<file path="src/rtl/motoro3_ramp_scheduler.sv">
// Run-level controller for the 3-phase commutation block: align, period ramp,
// run, coast and fault sequencing with stall supervision and round counting.
module motoro3_ramp_scheduler #(
    parameter int unsigned CNT_W        = 25,
    parameter int unsigned START_PERIOD = 666666,
    parameter int unsigned MIN_PERIOD   = 1667,
    parameter int unsigned RAMP_DEC     = 1000,
    parameter int unsigned ALIGN_TICKS  = 100000,
    parameter int unsigned COAST_TICKS  = 100000
) (
    input  logic             clk,
    input  logic             rst,
    input  logic             cmd_start,
    input  logic             cmd_stop,
    input  logic [CNT_W-1:0] target_period,
    input  logic             fault_in,
    input  logic             step_tick,
    output logic             m3start,
    output logic             align_active,
    output logic [CNT_W-1:0] m3period,
    output logic [2:0]       state,
    output logic             at_speed,
    output logic [1:0]       fault_code,
    output logic [15:0]      round_cnt
);

    typedef enum logic [2:0] {
        S_IDLE  = 3'd0,
        S_ALIGN = 3'd1,
        S_RAMP  = 3'd2,
        S_RUN   = 3'd3,
        S_COAST = 3'd4,
        S_FAULT = 3'd5
    } state_t;

    localparam logic [CNT_W-1:0] START_P   = CNT_W'(START_PERIOD);
    localparam logic [CNT_W-1:0] MIN_P     = CNT_W'(MIN_PERIOD);
    localparam logic [CNT_W-1:0] DEC_P     = CNT_W'(RAMP_DEC);
    localparam logic [CNT_W-1:0] ALIGN_LD  = CNT_W'(ALIGN_TICKS - 1);
    localparam logic [CNT_W-1:0] COAST_LD  = CNT_W'(COAST_TICKS - 1);
    localparam logic [CNT_W-1:0] TMR_ONE   = CNT_W'(1);
    localparam logic [CNT_W:0]   WD_ONE    = (CNT_W+1)'(1);
    localparam logic [CNT_W:0]   DEC_W     = (CNT_W+1)'(RAMP_DEC);

    state_t           st;
    logic [CNT_W-1:0] tmr;
    logic [CNT_W:0]   wd;
    logic [2:0]       step_ph;

    logic [CNT_W-1:0] tgt_eff;
    logic [CNT_W-1:0] per_step;
    logic [CNT_W:0]   per_w;
    logic [CNT_W:0]   tgt_w;
    logic [CNT_W:0]   stall_lim;
    logic             run_phase;
    logic             stall_hit;

    assign state     = st;
    assign per_w     = {1'b0, m3period};
    assign tgt_w     = {1'b0, tgt_eff};
    assign stall_lim = {m3period, 1'b0};
    assign run_phase = (st == S_RAMP) || (st == S_RUN);
    assign stall_hit = run_phase && (wd >= stall_lim);

    always_comb begin
        tgt_eff = target_period;
        if (target_period < MIN_P)
            tgt_eff = MIN_P;
        else if (target_period > START_P)
            tgt_eff = START_P;
    end

    // Comparisons are done one bit wider so neither direction can wrap.
    always_comb begin
        per_step = tgt_eff;
        if (per_w > tgt_w + DEC_W)
            per_step = m3period - DEC_P;
        else if (per_w + DEC_W < tgt_w)
            per_step = CNT_W'(per_w + DEC_W);
    end

    always_ff @(posedge clk) begin
        if (rst) begin
            st           <= S_IDLE;
            m3start      <= 1'b0;
            align_active <= 1'b0;
            at_speed     <= 1'b0;
            fault_code   <= 2'd0;
            round_cnt    <= '0;
            m3period     <= START_P;
            tmr          <= '0;
            wd           <= '0;
            step_ph      <= '0;
        end else if (st != S_FAULT && fault_in) begin
            st           <= S_FAULT;
            fault_code   <= 2'd1;
            m3start      <= 1'b0;
            align_active <= 1'b0;
            at_speed     <= 1'b0;
            wd           <= '0;
            tmr          <= '0;
        end else if (stall_hit) begin
            st           <= S_FAULT;
            fault_code   <= 2'd2;
            m3start      <= 1'b0;
            align_active <= 1'b0;
            at_speed     <= 1'b0;
            wd           <= '0;
        end else if (cmd_stop && (st == S_ALIGN || run_phase)) begin
            st           <= S_COAST;
            m3start      <= 1'b0;
            align_active <= 1'b0;
            at_speed     <= 1'b0;
            tmr          <= COAST_LD;
            wd           <= '0;
        end else begin
            case (st)
                S_IDLE: begin
                    if (cmd_start && !cmd_stop) begin
                        st           <= S_ALIGN;
                        align_active <= 1'b1;
                        tmr          <= ALIGN_LD;
                        round_cnt    <= '0;
                        step_ph      <= '0;
                        m3period     <= START_P;
                    end
                end
                S_ALIGN: begin
                    if (tmr == '0) begin
                        st           <= S_RAMP;
                        m3start      <= 1'b1;
                        align_active <= 1'b0;
                        wd           <= '0;
                    end else begin
                        tmr <= tmr - TMR_ONE;
                    end
                end
                S_RAMP, S_RUN: begin
                    if (step_tick) begin
                        wd <= '0;
                        if (step_ph == 3'd5) begin
                            step_ph <= '0;
                            if (round_cnt != 16'hFFFF)
                                round_cnt <= round_cnt + 16'd1;
                        end else begin
                            step_ph <= step_ph + 3'd1;
                        end
                        // RUN leaves for RAMP on any target change, even a single-step one.
                        if (!(st == S_RUN && m3period == tgt_eff)) begin
                            m3period <= per_step;
                            if (st == S_RAMP && per_step == tgt_eff) begin
                                st       <= S_RUN;
                                at_speed <= 1'b1;
                            end else begin
                                st       <= S_RAMP;
                                at_speed <= 1'b0;
                            end
                        end
                    end else begin
                        wd <= wd + WD_ONE;
                    end
                end
                S_COAST: begin
                    if (tmr == '0) begin
                        st       <= S_IDLE;
                        m3period <= START_P;
                    end else begin
                        tmr <= tmr - TMR_ONE;
                    end
                end
                S_FAULT: begin
                    if (cmd_stop && !fault_in) begin
                        st         <= S_IDLE;
                        fault_code <= 2'd0;
                        m3period   <= START_P;
                    end
                end
                default: st <= S_IDLE;
            endcase
        end
    end

endmodule

</file>
<file path="config.mk">
export PLATFORM = ihp-sg13g2
export DESIGN_NAME = motoro3_ramp_scheduler
export DESIGN_NICKNAME = d
export VERILOG_FILES = /design/src/rtl/motoro3_ramp_scheduler.sv
export SDC_FILE = /design/constraint.sdc
export NUM_CORES = 1
export LEC_CHECK = 0
export ABC_AREA = 1
export BUFFER_PORTS_ARGS = -buffer_cell sg13g2_buf_2
export CORE_ASPECT_RATIO = 0.7
export CORE_MARGIN = 22
export CORE_UTILIZATION = 45
export CTS_BUF_LIST = sg13g2_buf_16
export CTS_CLUSTER_DIAMETER = 100
export CTS_CLUSTER_SIZE = 5
export DETAILED_ROUTE_END_ITERATION = 7
export HOLD_SLACK_MARGIN = 0.08
export PLACE_DENSITY_LB_ADDON = 0.12
export SLEW_MARGIN = 20
export SYNTH_ARGS = -nofsm -noshare
export SYNTH_HDL_FRONTEND = slang
export SYNTH_SLANG_ARGS = --single-unit
</file>
<file path="constraint.sdc">
create_clock -name clk -period 3 [get_ports clk]
set_input_delay 0.15 -clock clk [delete_from_list [all_inputs] [get_ports clk]]
set_output_delay 0.15 -clock clk [all_outputs]
set_load 0.1 [all_outputs]
</file>
### After elaboration in Yosys (flattened, before gate mapping)

Cells that the tools add are included.

* bitwise logic cells: 4
* divide/modulo/power cells: 0
* equality and inequality tests: 28
* muxes and demuxes: 46
* $mul: 0
* shift operators: 0
* reduce and logical (&&, ||, !) cells: 38
* $add $sub $neg: 7
* order comparisons: 5

Operator list (count)
* $mux W25: 12
* $pmux W25 S4: 1
* $mux W16: 4
* $add A25 B10 Y26 const B: 2
* $mux W26: 2
* $pmux W26 S2: 1
* $eq A25 B25 Y1: 2
* $pmux W25 S2: 1
* $mux W3: 12
* $pmux W16 S2: 1
* $add A26 B1 Y26 const B: 1
* $ge A26 B26 Y1: 1
* $gt A25 B26 Y1: 1
* $lt A26 B25 Y1: 1
* $gt A25 B20 Y1 const B: 1
* $logic_not A25 Y1: 1
* $lt A25 B11 Y1 const B: 1
* $ne A5 B5 Y1 const B: 5
* $sub A25 B1 Y25 const B: 1
* $sub A25 B10 Y25 const B: 1
* $reduce_and A6 Y1: 3
* $add A16 B1 Y16 const B: 1
* $ne A16 B16 Y1 const B: 1
* $ne A2 B2 Y1 const B: 8
* 27 further kinds: 63

* memories kept: 0
* output and inout port bits: 49
* ROM bits: 0
* latch bits: 0
* memory bits (writable): 0
* word-level logic and storage cells: 140
* input bits: 31
* register bits: 103

### Logic depth before layout (Yosys ltp)

Gate-level depths: netlist (run 1).

* word-level depth: 15
* mapped depth: 44
* depth with buffers taken out: 42

### Worst setup path before layout (run 1)

Ideal clock, no wire load.

* path kind: flip-flop to flip-flop
* from: register m3period[4]
* to: register st[0] (netlist: state[0])
* data arrival time: 3.152 ns
* period minus slack after synthesis: 3.278 ns
* stages on the path, launching flop included: 39
* data required time: 2.874 ns
* path slack: -0.278 ns
* library setup time: 0.126 ns
* buffers on the path: 3
* path through: dfrbpq_1 buf_4 nand2_1 inv_1 nor2_1 inv_1 nor2_1 inv_1 nor3_1 nand2_1 nand2_1 nor2_1 nand2_1 nor2_1 nand2_1 nor2_1 nand2_1 nor2_1 [3 not listed] a21oi_1 nor2b_1 nor3_1 nand2_1 buf_4 buf_4 a21oi_1 nand2_1 nand2_1 nor2_1 nor2_1 nor2b_1 nand2_1 nor2_1 nand2_1 nand2_1 nand2_1 a21oi_1

* word-level cells in the longest chain between the ends: 13
* elaborated cells on any way between the ends: 26
* those cells by class: 2 x add/sub; 3 x order compare; 8 x eq/ne; 9 x mux; 4 x reduce/logical

Ends and longest elaborated chain
* start, declared: RTL line 20 `output logic [CNT_W-1:0] m3period,`
* start signal, assigned: RTL line 150 `m3period <= per_step;`
* $add A25 B10 Y26: RTL line 79 `per_step = CNT_W'(per_w + DEC_W);`
* $lt A26 B25 Y1: RTL line 78 `else if (per_w + DEC_W < tgt_w)`
* $mux W25: RTL line 78
* $mux W25: RTL line 76 `if (per_w > tgt_w + DEC_W)`
* $eq A25 B25 Y1: RTL line 151 `if (st == S_RAMP && per_step == tgt_eff) begin`
* $logic_and A1 B1 Y1: RTL line 151
* $mux W1: RTL line 151
* $mux W3: RTL line 149 `if (!(st == S_RUN && m3period == tgt_eff)) begin`
* $mux W3: RTL line 139 `if (step_tick) begin`
* $pmux W3 S5: RTL line 117 `case (st)`
* $mux W3: RTL line 109 `end else if (cmd_stop && (st == S_ALIGN || run_phase)) begin`
* $mux W3: RTL line 102 `end else if (stall_hit) begin`
* $mux W3: RTL line 94 `end else if (st != S_FAULT && fault_in) begin`
* end signal, assigned: RTL line 95 `st <= S_FAULT;`
* end signal, assigned: RTL line 103 `st <= S_FAULT;`
* end signal, assigned: RTL line 110 `st <= S_COAST;`
* end, declared: RTL line 45 `state_t st;`

Parallel ways exist; a longest one is shown, timed or not. The select of a mux whose other input is x is not followed.
A chain may end at the register's enable or synchronous reset.

==> run_results.csv, run 1 <==
group,metric,value,unit
run_status,status,"complete, but fails checks",
run_status,failed_checks,"max-fanout violations, negative setup slack",
setup_path,crit_path_start_kind,"flop",
setup_path,critPathBufInv,8,
global_routing,grt_pass1_wl,68.9,mm
power_and_ir_drop,p_sw,2.11,mW
synth,ys_ff_latch,103,
routing,drtPass1Iterations,5,
clock_tree,cts_buffer_depth,2,
placed_design,place.gp.congestion,0.515,
clock_tree,cts_sinks,103,
synth,netlist_area,15800,um^2
setup_path,slowest_delay,0.18,ns
global_routing,antenna_found_initial,0,
floorplanning,ios,80,
timing,rsz0062_at_grt,"true",
placed_design,io_buffers,79,
synth,ys_seq_area_frac,0.319,
timing,finalCriticalPeriod,3.36,ns
floorplanning,die_area,53900,um^2
placed_design,numPlacedInstances,1836,
timing,final_hold_viol_count,0,
setup_path,worst_ep_required_time,3.09,ns
routing,drt-total-wl,45.1,mm
power_and_ir_drop,p_sw_frac,0.330,
layout,syn2layout_area_growth,44.1,%
worst_hold_path,worstHoldPathType,"in2reg",
clock_tree,cts_max_level,4,
power_and_ir_drop,p_comb_frac,0.471,
clock_tree,numCtsBuffers,17,
routing,remaining_drc_errors,0,
timing,fin_worst_skew,0.00675,ns
timing,tightest_slew,0.499,ns
floorplanning,nWellTaps,0,
clock_tree,cts_tree,"done",
setup_path,cpMostUsedCell,"nor2_2",
floorplanning,start_util,0.456,
routing,wl_metal3,21.6,mm
layout,drive_gt1_frac,0.196,
setup_path,cp_max_fo,3,
clock_tree,clockRootBuffer,"buf_16",
clock_tree,cts-hold-fix-buffers,0,
placed_design,pre_cts_slack,-0.630,ns
power_and_ir_drop,p_int,4.30,mW
timing,slew_headroom,0.801,
global_routing,grt_max_degree,17,
timing,drv_slew,0,
layout,fin_cells,2035,
timing,period_share,1.12,
routing,vias,11056,
timing,fmax,0.298,GHz
routing,wl_per_cell,22.1,um
synth,synthCells,1400,
floorplanning,coreArea,34700,um^2
timing,tns,-10.32,ns
power_and_ir_drop,power_density,281,nW/um^2
layout,num_antenna_cells,0,
setup_path,critPathSlowestCell,"dfrbpq_2",
setup_path,crit_arrival,3.45,ns
timing,setup_ws,-0.361,ns
job,cap_violations,0,
routing,drt_iter0_drc,661,
synth,ys_warn_count,1,
floorplanning,std_cell_rows,41,
global_routing,grt_overflow,0,
setup_path,critPathCaptureType,"flop",
layout,finalNetCount,2053,
routing,topRoutingLayerUsed,"Metal5",
floorplanning,die_x,268,um
timing,finalSetupViolations,63,
clock_tree,clk_pin_slew,0.03,ns
power_and_ir_drop,clock_power_share,0.200,
floorplanning,die_h,201,um
synth,synth.distinct_cells,31,
setup_path,critPathTopFamily,"simple AND/OR/NAND/NOR gates",
synth,syn_area_per_cell,11.3,um^2
routing,metal2_length,21.5,mm
routing,ant_nets,0,
routing,viasPerCell,5.43,
power_and_ir_drop,vdd_drop_max,0.00743,V
power_and_ir_drop,p_seq_frac,0.329,
power_and_ir_drop,p_leak,872,nW
placed_design,dp_hpwl,33.4,mm
global_routing,grt_pass1_vias,11116,
global_routing,grtUsageTotal,0.108,
layout,fin_util,0.658,
clock_tree,clk_latency,0.22,ns
synth,synth-main-ff-cell,"dfrbpq_1",
timing,drv_fanout,1,
setup_path,crit_type,"reg2reg",
routing,wl_metal4,1.86,mm
==> path summary, 6_finish.rpt <==
check / from / endpoint / slack [ns] / cells after the start
worst max register to register: tmr[1]$_SDFFE_PP0P_ / wd[17]$_SDFFE_PP0P_ / -0.36 / 41
worst min-delay path: rst / fault_code[0]$_SDFFE_PP0P_ / 0.11 / 2
worst min register to register: tmr[24]$_SDFFE_PP0P_ / tmr[24]$_SDFFE_PP0P_ / 0.28 / 1
worst max-delay path: tmr[1]$_SDFFE_PP0P_ / wd[17]$_SDFFE_PP0P_ / -0.36 / 41
==> layout by cell type, fill, tap and decap left out, drive strengths merged <==
cell,count
nand3,82
nand3b,5
nand2b,40
a21oi,110
nand4,11
and2,8
nor4,13
a21o,6
buf,581
xnor2,49
nor3,60
a221oi,6
inv,203
or4,1
and3,4
tiehi,103
a22oi,26
o21ai,84
nor2b,23
dfrbpq,103
nor2,235
nand2,282
==> layer usage <==
| metal | vias up | global-route usage |
|---|---|---|
| Metal5 | - | 0 |
| Metal1 | 5741 | - |
| Metal2 | 4973 | 0.243 |
| Metal3 | 335 | 0.192 |
| Metal4 | 7 | 0.00373 |
==> through the flow <==
stage	hold WS [ns]	power, mW	cell area (um^2)
final	0.110	6.41	22800
after global routing	0.0803	6.78	22800
after CTS	0.0833	5.88	21500
after detailed placement	0.272	3.87	19200
after global placement	0.275	3.84	19200
after floorplan	0.262	3.28	16600
==> cell usage after synthesis (5+ instances only) <==
cell / count / area [um^2]
nand2_1: 271 / 1970
nor2_1: 221 / 1600
inv_1: 180 / 980
a21oi_1: 110 / 998
dfrbpq_1: 103 / 5050
o21ai_1: 84 / 762
nand3_1: 82 / 744
nor3_1: 55 / 499
xnor2_1: 49 / 711
buf_1: 41 / 298
nand2b_1: 36 / 327
a22oi_1: 26 / 282
nor2b_1: 21 / 191
nor2_2: 14 / 152
nor4_1: 13 / 142
buf_2: 11 / 99.8
nand2_2: 11 / 120
nand4_1: 11 / 120
and2_1: 8 / 72.6
buf_4: 8 / 116
inv_2: 8 / 58.1
a21o_1: 6 / 76.2
a221oi_1: 6 / 87.1
nand3b_1: 5 / 63.5
nor3_2: 5 / 81.6
==> final cells by class <==
class / instances / area (um^2)
Fill cell: 1900 / 11900
Multi-Input combinational cell: 1045 / 9830
Timing Repair Buffer: 564 / 5240
Sequential cell: 103 / 5060
Inverter: 188 / 1070
Clock buffer: 17 / 771
Tie cell: 103 / 748
Clock inverter: 15 / 81.6
==> what timing repair did <==
action	CTS	global route
pin swaps	28	109
setup endpoints to repair	15	89
setup buffers	156	79
gates resized for setup	55	217
==> power groups by stage <==
stage | combinational [mW] | sequential (mW) | clock [mW]
2_1_floorplan | 1.01 | 2.26 | 0
3_3_place_gp | 1.73 | 2.11 | 0
6_report | 3.02 | 2.11 | 1.28
5_1_grt | 3.31 | 2.11 | 1.36
4_1_cts | 2.49 | 2.10 | 1.29
3_5_place_dp | 1.76 | 2.11 | 0
==> kinds of logic after synthesis <==
family,after synthesis,synth area share
and+or+nand+nor,764,0.394
DFF,103,0.319
xor gates and xnor gates,49,0.0450
AOI/OAI and AO/OA,232,0.139
buffers and inverters,251,0.103
other,1,0.000459
==> flip-flops by register name (all words and copies together) (netlist names) <==
register	cells
tmr	25
at_speed	1
align_active	1
fault_code	2
step_ph	3
m3period	25
round_cnt	16
m3start	1
wd	26
state	3
Power figures use the tool's default switching activity.
==> run 2: changes to the inputs <==
- CORE_UTILIZATION: 45 -> 50
==> run 2 against run 1 <==
Against the previous run:
- the flow still finishes with violations (max-fanout violations, negative setup slack)
- power down 9.5%
- final cell count down 4.7%
- wire length down 5.1%
- highest routed layer unchanged
- global-route usage up 0.26 points
- clock-buffer cell count unchanged
- largest power group unchanged
- combinational power down 20%
- register-to-register slack better by 0.19 ns
- clock power about the same
- critical path depth down 4
- first-iteration DRC count down 16%
- core utilization up 3.4 points
- via count down 3.8%
==> run_results.csv, run 2 (same netlist as run 1, synthesis figures left out) <==
group,metric,value,unit
run_status,status,"complete, but fails checks",
run_status,failed_checks,"max-fanout violations, negative setup slack",
timing,fin_worst_skew,0.00443,ns
timing,drv_fanout,1,
routing,drtPass1Iterations,5,
setup_path,cpMostUsedCell,"nand3_1",
floorplanning,std_cell_rows,39,
setup_path,worst_ep_required_time,3.09,ns
layout,fin_cells,1939,
routing,vias,10641,
global_routing,grt_pass1_vias,10477,
worst_hold_path,hold_path_startpoint,"rst",
power_and_ir_drop,vdd_drop_max,0.00709,V
global_routing,grtUsageTotal,0.111,
setup_path,crit_arrival,3.35,ns
floorplanning,start_util,0.506,
clock_tree,numCtsBuffers,17,
clock_tree,clk_pin_slew,0.03,ns
placed_design,numPlacedInstances,1834,
global_routing,grt_overflow,0,
layout,design_area,21600,um^2
routing,viasPerCell,5.49,
floorplanning,nWellTaps,0,
worst_hold_path,whs_endpoint,"round_cnt[6]$_SDFFE_PP0P_",
floorplanning,die_area,49500,um^2
timing,period_share,1.09,
layout,largest_reg_flops,26,
routing,drt-total-wl,42.8,mm
layout,finalNetCount,1957,
routing,drt_iter0_drc,554,
timing,fmax,0.307,GHz
clock_tree,cts_tree,"done",
clock_tree,cts_sinks,103,
routing,remaining_drc_errors,0,
setup_path,critPathSlowestCell,"nand3_1",
worst_hold_path,worstHoldPathCells,2,
power_and_ir_drop,power_density,268,nW/um^2
placed_design,place_area,19200,um^2
clock_tree,clockRootBuffer,"buf_16",
setup_path,critPathCaptureType,"flop",
setup_path,cp_max_fo,5,
power_and_ir_drop,p_leak,718,nW
layout,syn2layout_area_growth,36.8,%
layout,fillers,1668,
clock_tree,cts_max_level,4,
timing,tightest_slew,0.354,ns
floorplanning,coreArea,31300,um^2
floorplanning,ios,80,
routing,wl_per_cell,22.1,um
global_routing,grt_max_degree,17,
setup_path,r2r_cells,33,
timing,finalSetupViolations,15,
routing,ant_nets,0,
setup_path,crit_path_start_kind,"primary input",
layout,drive_gt1_frac,0.165,
setup_path,timing.rr.start,"m3period[4]$_SDFFE_PP0P_",
timing,slew_headroom,0.859,
layout,mostFrequentLayoutCells,"buf_1 (322), nand2_1 (231), nor2_1 (200)",
timing,setup_ws,-0.258,ns
floorplanning,die_x,257,um
floorplanning,die_h,193,um
clock_tree,clk_latency,0.22,ns
timing,finalCriticalPeriod,3.26,ns
placed_design,place.gp.congestion,0.522,
placed_design,pre_cts_slack,-0.559,ns
setup_path,slowest_delay,0.15,ns
placed_design,dp_hpwl,33.3,mm
global_routing,grt_pass1_wl,64.7,mm
setup_path,crit_type,"in2reg",
timing,rsz0062_at_grt,"true",
clock_tree,cts_buffer_depth,2,
setup_path,crit_start,"target_period[15]",
layout,layout_commonest_cell,"buf_1",
setup_path,r2r_setup_slack,-0.17,ns
layout,top_regs,"wd x26, m3period x25, tmr x25",
timing,final_hold_viol_count,0,
global_routing,antenna_found_initial,0,
placed_design,io_buffers,79,
setup_path,r2r_end,"at_speed$_SDFFE_PP0P_",
layout,regMostFlops,"wd",
power_and_ir_drop,fin_total_pwr,5.80,mW
layout,num_antenna_cells,0,
timing,drv_slew,0,
worst_hold_path,worstHoldPathType,"in2reg",
job,cap_violations,0,
[run 2: cell count changes in the layout (fill, tap and decap cells not counted), moves of 5 or more]
cell     change
nor3_1       +8
nor2_2       -6
buf_8       -16
buf_1       -76
a21oi_2      -7
a21oi_1      +7
nor2b_2      -6
nor3_2       -8
buf_2        -5
nand2_2     -31
nand2_1     +31
nor2_1       +6
nor2b_1      +6
[run 2: final cells by class]
cell class	instances	area [um^2]	share of cell area
Multi-Input combinational cell	1045	9600	0.444
Sequential cell	103	5060	0.234
Inverter	188	1070	0.0496
Tie cell	103	748	0.0345
Clock buffer	17	771	0.0356
Timing Repair Buffer	468	4310	0.199
Clock inverter	15	81.6	0.00377
[run 2: critical path: cells and delay by family]
kind            cells  cell delay [ns]
simple gates       24             2.04
buf+inv            10             0.88
compound gates      3             0.27
[run 2: per-stage QoR]
stage	utilization	hold WS [ns]	setup TNS, ns
final	0.692	0.117	-0.985
after global routing	0.692	0.0929	-9.84
after CTS	0.656	0.0898	-0.259
after detailed placement	0.614	0.276	-9.44
after global placement	0.614	0.270	-9.94
after floorplan	-	0.262	0
[run 2: worst max-delay path by stage]
stage	end	slack, ns	depth (start not counted)
final	at_speed$_SDFFE_PP0P_	-0.26	37
after global routing	at_speed$_SDFFE_PP0P_	-0.53	35
after CTS	state[0]$_SDFFE_PP0P_	-0.13	35
after global placement	at_speed$_SDFFE_PP0P_	-0.57	33
after detailed placement	at_speed$_SDFFE_PP0P_	-0.56	33
after floorplan	state[0]$_SDFFE_PP0P_	0.006	34
[run 2: power breakdown]
part	switching [mW]	internal, mW	total, mW
registers	0.0693	2.04	2.10
clock network	0.442	0.833	1.28
logic	1.36	1.06	2.42
total	1.87	3.93	5.80
[run 2: metal layers]
metal	routed length (um)	GRT usage	vias to the layer above
Metal1	-	-	5532
Metal2	20500	0.251	4805
Metal3	20400	0.196	300
Metal4	1770	0.00189	4
Metal5	57	0	-
[run 2: repair_timing]
item / CTS / global route
setup buffers: 35 / 48
setup endpoints to repair: 30 / 85
endpoints found under the hold margin: 0 / 0
resized for setup: 35 / 144
pin swaps: 23 / 65
hold buffers: 0 / 0
